<file path="config.mk">
export PLATFORM = asap7
export DESIGN_NAME = config_timer
export DESIGN_NICKNAME = d
export VERILOG_FILES = /design/src/rtl/config_timer.sv
export SDC_FILE = /design/constraint.sdc
export NUM_CORES = 1
export LEC_CHECK = 0
export BUFFER_PORTS_ARGS = -buffer_cell BUFx2_ASAP7_75t_R
export CORE_AREA = 1 1 5.1 5.3
export CORNER = BC
export CTS_CLUSTER_SIZE = 40
export DETAILED_ROUTE_END_ITERATION = 8
export DIE_AREA = 0 0 6.1 6.3
export PLACE_DENSITY_LB_ADDON = 0.12
export SYNTH_ARGS = -nofsm -noshare
export SYNTH_HDL_FRONTEND = slang
export SYNTH_SLANG_ARGS = --single-unit
</file>
<file path="constraint.sdc">
# times in ps, capacitances in fF
create_clock -name clk -period 149 [get_ports clk]
set_input_delay 7.45 -clock clk [delete_from_list [all_inputs] [get_ports clk]]
set_output_delay 7.45 -clock clk [all_outputs]
set_load 0.5 [all_outputs]
</file>
<file path="src/rtl/config_timer.sv">
// Three-phase traffic timer (GREEN/YELLOW/RED).
// Emits a registered one-cycle strobe at each phase expiry.
module config_timer #(
  parameter int GREEN_CYCLES  = 10,
  parameter int YELLOW_CYCLES = 3,
  parameter int RED_CYCLES    = 12,
  parameter int CNT_W = $clog2(
    (GREEN_CYCLES > YELLOW_CYCLES)
      ? ((GREEN_CYCLES > RED_CYCLES)
          ? GREEN_CYCLES : RED_CYCLES)
      : ((YELLOW_CYCLES > RED_CYCLES)
          ? YELLOW_CYCLES : RED_CYCLES)) + 1
) (
  input  logic clk,
  input  logic rst_n,
  output logic signal_change
);

  typedef enum logic [1:0] {
    GREEN  = 2'd0,
    YELLOW = 2'd1,
    RED    = 2'd2,
    ILLEGAL = 2'd3
  } phase_t;

  if (GREEN_CYCLES < 1) begin : g_bad_green
    $error("GREEN_CYCLES must be >= 1");
  end
  if (YELLOW_CYCLES < 1) begin : g_bad_yellow
    $error("YELLOW_CYCLES must be >= 1");
  end
  if (RED_CYCLES < 1) begin : g_bad_red
    $error("RED_CYCLES must be >= 1");
  end

  localparam logic [CNT_W-1:0] G_LAST =
    CNT_W'(GREEN_CYCLES - 1);
  localparam logic [CNT_W-1:0] Y_LAST =
    CNT_W'(YELLOW_CYCLES - 1);
  localparam logic [CNT_W-1:0] R_LAST =
    CNT_W'(RED_CYCLES - 1);

  phase_t           phase;
  phase_t           next_phase;
  logic [CNT_W-1:0] count;
  logic [CNT_W-1:0] last;
  logic             legal;

  // Terminal count and successor of the current phase.
  always_comb begin
    last       = '0;
    next_phase = GREEN;
    legal      = 1'b1;
    case (phase)
      GREEN: begin
        last       = G_LAST;
        next_phase = YELLOW;
      end
      YELLOW: begin
        last       = Y_LAST;
        next_phase = RED;
      end
      RED: begin
        last       = R_LAST;
        next_phase = GREEN;
      end
      default: begin
        legal = 1'b0;
      end
    endcase
  end

  // Phase counter; an illegal phase recovers to GREEN silently.
  always_ff @(posedge clk) begin
    if (rst_n) begin
      phase         <= GREEN;
      count         <= '0;
      signal_change <= 1'b0;
    end else if (!legal) begin
      phase         <= GREEN;
      count         <= '0;
      signal_change <= 1'b0;
    end else if (count == last) begin
      phase         <= next_phase;
      count         <= '0;
      signal_change <= 1'b1;
    end else begin
      count         <= count + 1'b1;
      signal_change <= 1'b0;
    end
  end

endmodule

</file>
==> metrics.txt, run 1 <==
largest cells by area after synthesis=DFFHQNx1 37%, NAND2x1 8.3%, AO21x1 4.2%; crit path DAT=163 ps; yosys warns=1; CP Capture Type=register; Final Cycle Share=0.9615; final hold vios=0; DP Cell Count=87; complex-gate fraction of the synthesized area=0.1528; Post-Layout Cell Count=90; DRT iter0 DRCs=4; f_max=6.980 GHz; Die X=6.100 µm; R2R setup slack=about 5.7 ps; final RePlAce weighted congestion=~0.48; Worst EP required=169 ps; register area=2.362 µm²; FFs w/ async S/R, synth=0; DRT M2 WL=approximately 40 µm; simple-gate share of the synthesized area=0.3657; Multi-input gate area=3.601 µm²; clock latency on the worst-skew pair=between 20 and 30 ps; syn nets=51; gr ovfl total=0; Synth Cell Area=approximately 6.3 µm²; TritonRoute pass-1 iters=3; Seq/Total Area, Yosys=0.3704; sw frac=0.2487; Leakage=5.316 nW; Distinct cells, synth=25; CP max FO=4; layout cell share with drive strength beyond 1=0.4500; Setup crit start kind=register; RSZ-0062 raised after global routing=no; DR vias/cell=4.856; Top Ports=3; top-count cell post-synth=DFFHQNx1; Synth top area share=0.3704; floorplan row count=15; max-slew violation count=0; post_cts resized=0; Pwr Total=about 0.17 mW; residual DRC count=0; Main synth FF type=DFFHQNx1; skew final=1.743 ps; # fillers=88; Num CTS Buffers=3; adder-cell share of the synthesized area=0; M3 WL=between 50 and 60 µm; Die Y=6.300 µm; Peak VDD IR=0.004231 V; critical path class=reg -> reg; DR WL/cell=around 1.1 µm; ANT nets after route=0; area grow syn2layout=29.62%; Seq pwr share=0.525; clock share of power=0.318; DR WL M4=5 µm; diodes inserted=0; largest net degree at the start of global routing=8; first-pass GRT wire length=166 µm; All-Layer GR Usage=0.03501; hold_buf cts=0; Internal Power=0.1254 mW; root buffer cell=BUFx2; H-tree depth=1; largest family of logic cells by synthesized area=simple AND/OR/NAND/NOR gates; port bufs=2; net switching power=0.04154 mW; Reg clk slew, reported paths=11 ps; Initial Util=0.3840; hold crit path type=in -> reg; syn_area_per_cell=0.1286 µm²; HPWL after DPL=85.50 µm; Longest Clk Path Bufs=2; CTS Sinks=8; combinational group share of total power=0.157; Max Cap Viol=0; P per Cell Area=20,450 nW/µm²; Slew headroom=0.8645; Gate Count Post-Synth=49; CTS tree=done; final setup vio count=0; worst slew pin tran=between 40 and 50 ps; Synth top cells by count=8 x DFFHQNx1, 6 x NAND2x1, 5 x INVx1; NumNets Final=64; synthesized flop and latch total=8; final wirelength=98 µm; via count=437; Die ar.=between 30 and 40 µm²; outcome=completed; TNS Setup=0 ps; Setup Buffers After CTS=0; xor-xnor portion of the synthesized cell area=0.05324; Synth area leader=DFFHQNx1; Min Clock Period, post-route=around 140 ps; Core ar.=16.40 µm²; vias in the first global route=roughly 420
[critical path: stages (launching register included)]
cell	delay, ps
DFFHQNx2	47
XOR2x1	23
OR2x2	17
AO221x2	24
AND4x2	25
[layout make-up]
class | instances | area share
Clock buffer | 3 | 0.02679
Inverter | 6 | 0.03571
Multi-Input combinational cell | 34 | 0.4411
Sequential cell | 8 | 0.2893
Tap cell | 30 | 0.1071
Timing Repair Buffer | 9 | 0.1000
[cell families (layout without fill, tap and decap cells)]
kind of cell              after synthesis  after routing
DFF                                     8              8
AOI/OAI and AO/OA                       8              8
buffers and inverters                   7             18
xor gates and xnor gates                2              2
and+or+nand+nor                        24             24
[through the flow]
stage	utilization	instance area, µm²	setup WS (ps)	hold slack (ps)
6_report	0.4978	8.165	5.743	3.794
5_1_grt	0.4978	8.165	4.069	5.421
4_1_cts	0.4978	8.165	5.414	4.557
3_5_place_dp	0.4844	7.946	0.2325	34.58
3_3_place_gp	0.4844	7.946	1.685	34.02
2_1_floorplan	-	6.328	-0.8235	19.79
[registers in the layout, summed over array words and instances, names as in the netlist]
name and cells:
phase 2, count 5, signal_change 1
[cells in the final DEF (no fill, tap or decap), types with 2 or more instances in the layout]
cell type and count:
INVx1 5, NOR2x1 3, AND4x1 2, DFFHQNx1 6, DFFHQNx2 2, NAND2x1 6, OR2x2 3, AND4x2 2
BUFx2 5, BUFx3 6, AO21x1 3
[metal layers]
metal	vias up	track usage	part of all wire
M6	0	0	0
M7	-	0	0
M3	10	0.07242	0.53
M2	234	0.07275	0.40
M4	0	0.02179	0.051
M5	0	0.003264	0
M1	193	-	-
[worst paths after layout]
path | from | cells after the start | endpoint
min | rst_n | 4 | phase[0]
max | count[1] | 4 | count[2]
max reg2reg | count[1] | 4 | count[2]
min reg2reg | count[3] | 2 | count[3]
[power groups by stage]
stage	clock, mW	sequential, mW	combinational, mW
floorplan	0	0.0905	0.0181
global placement	0	0.0899	0.0259
detailed placement	0	0.0900	0.0261
CTS	0.0533	0.0877	0.0262
global route	0.0552	0.0878	0.0272
finish	0.0532	0.0876	0.0262
Power figures use the tool's default switching activity.
==> inputs of run 2 (changes only) <==
Settings changed: RECOVER_POWER set to 50, SETUP_SLACK_MARGIN set to 40.0.
==> run 2 against run 1 <==
Effect of this change:
- the run now ends with negative setup slack unresolved
- largest cell class unchanged
- critical endpoint unchanged
- clock-buffer cell count grew 1
- sequential share of layout area about the same
- global-route usage is 0.62 points higher
- sequential power is 0.5% higher
- final cell count increased by 1.1%
- core utilization increased by 0.62 points
==> metrics.txt, run 2 (same netlist as run 1, synthesis figures left out) <==
Slew headroom=0.9066 (+0.04208); biggest regs=count x5, phase x2, signal_change x1; area grow syn2layout=31.24%; final RePlAce weighted congestion=0.4830 (+1.4%); hold crit path type=in -> reg; final wirelength=116 µm (+18%); DP Cell Count=85 (-2.3%); Final Cycle Share=1.017 (+0.05534); clock latency on the worst-skew pair=29 ps (+2 ps); gr ovfl total=0 (unchanged); dpl cell area=7.786 µm² (-2.0%); floorplan row count=15 (unchanged); port bufs=2 (unchanged); CTS tree=done; CP bufs+invs=0 (unchanged); first-pass GRT wire length=188 µm (+13%); failing checks=negative setup slack; Die Y=6.300 µm (unchanged); CP max-delay cell=DFFHQNx2; # fillers=96 (+9.1%); final hold vios=0 (unchanged); Setup crit start kind=register; Top reg by flops=count; Core ar.=16.40 µm² (unchanged); most frequent cells in the layout=6 x NAND2x1, 6 x BUFx2, 6 x BUFx3, 5 x INVx1; vias in the first global route=463 (+9.7%); Num CTS Buffers=3 (unchanged); TritonRoute pass-1 iters=2 (-1); Initial Util=0.3840 (unchanged); fin area=8.267 µm² (+1.2%); Longest Clk Path Bufs=2 (unchanged); Die X=6.100 µm (unchanged); post-route setup slack=-2.502 ps (-8.246 ps); skew final=2.475 ps (+0.7319 ps); Die ar.=38.43 µm² (unchanged); RSZ-0062 raised after global routing=yes; diodes inserted=0 (unchanged); Top Ports=3 (unchanged); DRT iter0 DRCs=10 (+6); Post-Layout Cell Count=91 (+1.1%); layout cell share with drive strength beyond 1=0.4918 (+0.04180); register area=2.391 µm² (+1.2%); DR vias/cell=4.945 (+1.8%); family with the most delay on the worst path=flip-flops; CTS Sinks=8 (unchanged); final setup vio count=3 (+3); CP peak stage delay=52 ps (+5 ps); P per Cell Area=21,860 nW/µm² (+6.9%); ANT nets after route=0 (unchanged); f_max=6.601 GHz (-5.4%); residual DRC count=0 (unchanged); worst slew pin tran=29.89 ps (-13.47 ps); crit path DAT=172 ps (+9 ps); All-Layer GR Usage=0.04119 (+0.006180); pre-CTS setup slack=-3.695 ps (-3.927 ps); Peak VDD IR=0.004297 V (+1.6%); hold_buf cts=0 (unchanged); Min Clock Period, post-route=151.5 ps (+8.246 ps); CP Launch Point=count[1]; HPWL after DPL=84.90 µm (-0.70%); max FFs per register=5 (unchanged); Multi-input gate area=3.601 µm² (unchanged); Max Cap Viol=0 (unchanged); Leakage=5.404 nW (+1.7%); Worst EP required=170 ps (about the same); start point of the worst min-delay path=rst_n; CP Capture Type=register; outcome=finished, violations left; Reg clk slew, reported paths=14 ps (+3 ps); worst r2r src=count[1]; root buffer cell=BUFx2; CP cell instances=XOR2x1 > OR2x2 > AO221x2 > AND4x2; via count=450 (+3.0%); Pwr Total=0.1807 mW (+8.2%); max-slew violation count=0 (unchanged); DR WL/cell=1.275 µm (+17%); largest net degree at the start of global routing=11 (+3); NumNets Final=64 (unchanged); H-tree depth=1 (unchanged); critical path class=reg -> reg; CP max FO=6 (+2)
## run 2: cell count changes in the layout (fill, tap and decap cells not counted), sizes merged
cell	before	now
BUF	12	13
## run 2: area by class of cell
class	instances	share of cell area
clock buffers	4	0.03527
repair buffers	9	0.09877
flip-flops and latches	8	0.2892
inverters	6	0.03527
well taps	30	0.1058
multi-input cells	34	0.4356
## run 2: repair_timing
action | 4_1_cts | 5_1_grt
setup endpoints to repair | 8 | 8
pin swaps | 2 | 1
setup buffers | 2 | 0
gates resized for setup | 1 | 0
## run 2: worst paths after layout
kind / slack (ps) / depth (start not counted) / end
min: 4 / 4 / phase[0]
min reg2reg: 57 / 2 / count[1]
max: -3 / 4 / count[2]
max reg2reg: -3 / 4 / count[2]
## run 2: tightest hold or removal path: stages
cell and delay [ps]:
BUFx2 10, INVx1 9, NAND2x1 8, AOI221x1 8
## run 2: metrics by stage
stage / hold slack (ps) / utilization / setup TNS (ps)
after floorplan: 21.38 / - / -0.8161
after global placement: 34.55 / 0.4747 / -6.972
after detailed placement: 35.67 / 0.4747 / -11.04
after CTS: 3.285 / 0.5040 / -4.484
after global routing: 3.928 / 0.5040 / -11.84
final: 3.873 / 0.5040 / -6.213
## run 2: layer usage
metal  wire length [µm]  up-vias  share of wire  global-route usage
M1                    -      193              -                   -
M2                   41      235           0.35             0.07811
M3                   62       16           0.53             0.08218
M4                    7        6          0.060             0.01491
M5                    4        0          0.034             0.02612
M6                    0        0              0                   0
M7                    0        -              0                   0
## run 2: power by group
| group | switching [mW] | internal (mW) |
|---|---|---|
| Sequential | 0.00327 | 0.0847 |
| Clock | 0.0320 | 0.0355 |
| Combinational | 0.0122 | 0.0131 |
| Total | 0.0474 | 0.133 |
==> inputs of run 3 (changes only) <==
Settings changed: GPL_TIMING_DRIVEN set to 0, REMOVE_ABC_BUFFERS set to 1.
==> run 3 against run 2 <==
Effect of this change:
- the flow now finishes without violations
- clock-buffer cell count fell by 1
- clock power down 18%
- die area unchanged
- wire length up 6.0%
- sequential share of layout area down 1.3 points
- critical path type unchanged
- largest cell class unchanged
==> metrics.txt, run 3 (same netlist as run 1, synthesis figures left out) <==
DRT M2 WL=41 µm (unchanged); TNS Setup=0 ps (+6.213 ps); post-route setup slack=2.158 ps (+4.661 ps); diodes inserted=0 (unchanged); port bufs=2 (unchanged); CTS tree=done; gr ovfl total=0 (unchanged); DR vias/cell=5.043 (+2.0%); crit path DAT=167 ps (-5 ps); layout cell share with drive strength beyond 1=0.5313 (+0.03945); # fillers=91 (-5.2%); via count=474 (+5.3%); hold crit path type=in -> reg; Peak VDD IR=0.004695 V (+9.3%); clock latency on the worst-skew pair=28 ps (-2 ps); final hold vios=0 (unchanged); root buffer cell=BUFx2; CP max FO=5 (-1); GR Util M2=0.07598 (-0.002134); Die ar.=38.43 µm² (unchanged); commonest non-fill, non-tap cell in the layout=BUFx3; floorplan row count=15 (unchanged); skew final=1.162 ps (-1.313 ps); Multi-input gate area=3.660 µm² (+1.6%); H-tree depth=1 (unchanged); P per Cell Area=20,170 nW/µm² (-7.8%); CP Launch Point=count[1]; Final Cycle Share=0.9855 (-0.03128); area grow syn2layout=38.18%; grt peak-use layer=M3; Worst EP required=170 ps (about the same); register area=2.406 µm² (+0.61%); hold_buf cts=0 (unchanged); start point of the worst min-delay path=rst_n; Core ar.=16.40 µm² (unchanged); most frequent cells in the layout=8 x BUFx3, 6 x INVx1, 6 x NAND2x1, 5 x BUFx2, 5 x DFFHQNx2; TritonRoute pass-1 iters=3 (+1); final RePlAce weighted congestion=0.4682 (-3.1%); outcome=completed; CTS Sinks=8 (unchanged); Top Ports=3 (unchanged); Slew headroom=0.9043 (-0.002275); routing usage on M3=0.08218 (unchanged); Initial Util=0.3840 (unchanged); vias in the first global route=460 (-0.65%); Reg clk slew, reported paths=12 ps (-3 ps); CP Capture Type=register; CP endpoint=count[2]; RSZ-0062 raised after global routing=yes; ANT nets after route=0 (unchanged); Min Clock Period, post-route=146.8 ps (-4.661 ps); pre-CTS setup slack=-20.00 ps (-16.31 ps); r2r endpoint=count[2]; first-pass GRT wire length=186 µm (-1.1%); DRT iter0 DRCs=10 (unchanged); residual DRC count=0 (unchanged); Worst R2R Path Depth=4 (unchanged); NumNets Final=68 (+6.3%); R2R setup slack=2 ps (+5 ps); Max Cap Viol=0 (unchanged); M3 WL=72 µm (+16%); critical path class=reg -> reg; largest net degree at the start of global routing=8 (-3); DR WL M4=6 µm (-14%); max FFs per register=5 (unchanged); f_max=6.810 GHz (+3.2%); Longest Clk Path Bufs=2 (unchanged); worst slew pin tran=30.61 ps (+0.7278 ps); Leakage=5.929 nW (+9.7%); final wirelength=123 µm (+6.0%); final setup vio count=0 (-3); max-slew violation count=0 (unchanged); biggest regs=count x5, phase x2, signal_change x1; Die Y=6.300 µm (unchanged); Setup crit start kind=register; M4 Use GR=0.02179 (+0.006881); Die X=6.100 µm (unchanged); Top reg by flops=count; DR WL/cell=1.309 µm (+2.7%); HPWL after DPL=77.40 µm (-8.8%); worst r2r src=count[1]; All-Layer GR Usage=0.04003 (-0.001163); Num CTS Buffers=3 (unchanged)
## run 3: layout make-up
class / instances / area share
well taps: 30 / 0.1005
inverters: 6 / 0.03015
multi-input cells: 34 / 0.4204
clock buffers: 3 / 0.02513
repair buffers: 13 / 0.1474
flip-flops and latches: 8 / 0.2764
## run 3: timing repair
| item | in CTS | in global routing |
|---|---|---|
| setup buffers | 7 | 4 |
| pin swaps | 4 | 3 |
| endpoints found under the setup margin | 8 | 8 |
| gates resized for setup | 6 | 2 |
## run 3: how the worst min path moves through the flow
| stage | depth (start not counted) | endpoint |
|---|---|---|
| 4_1_cts | 4 | phase[0] |
| 5_1_grt | 4 | phase[0] |
| 3_5_place_dp | 4 | phase[0] |
| 3_3_place_gp | 4 | phase[0] |
| 6_report | 4 | phase[0] |
| 2_1_floorplan | 3 | phase[0] |
## run 3: report_power, final
part           switching (mW)  internal (mW)  total, mW
sequential            0.00384         0.0851     0.0889
clock                  0.0285         0.0270     0.0555
combinational          0.0134         0.0177     0.0311
## run 3: per-layer routing
metal / up-vias / share of wire
M2: 256 / 0.33
M3: 15 / 0.59
M1: 200 / -
M7: - / 0
M6: 0 / 0
M5: 0 / 0.016
M4: 3 / 0.049
## run 3: worst max-delay path, stage by stage (launching register included)
cell and delay (ps):
DFFHQNx2 50, XOR2x1 23, OR2x2 17, AO221x2 24
AND4x2 25
## run 3: through the flow
step	area, µm²	instances	hold WS [ps]	power (mW)	util
floorplan	6.226	48	19.79	0.1078	-
global placement	7.246	80	32.78	0.1100	0.4418
detailed placement	7.246	80	34.36	0.1103	0.4418
CTS	8.311	90	6.458	0.1717	0.5067
global route	8.704	94	8.221	0.1798	0.5307
finish	8.704	94	6.941	0.1755	0.5307
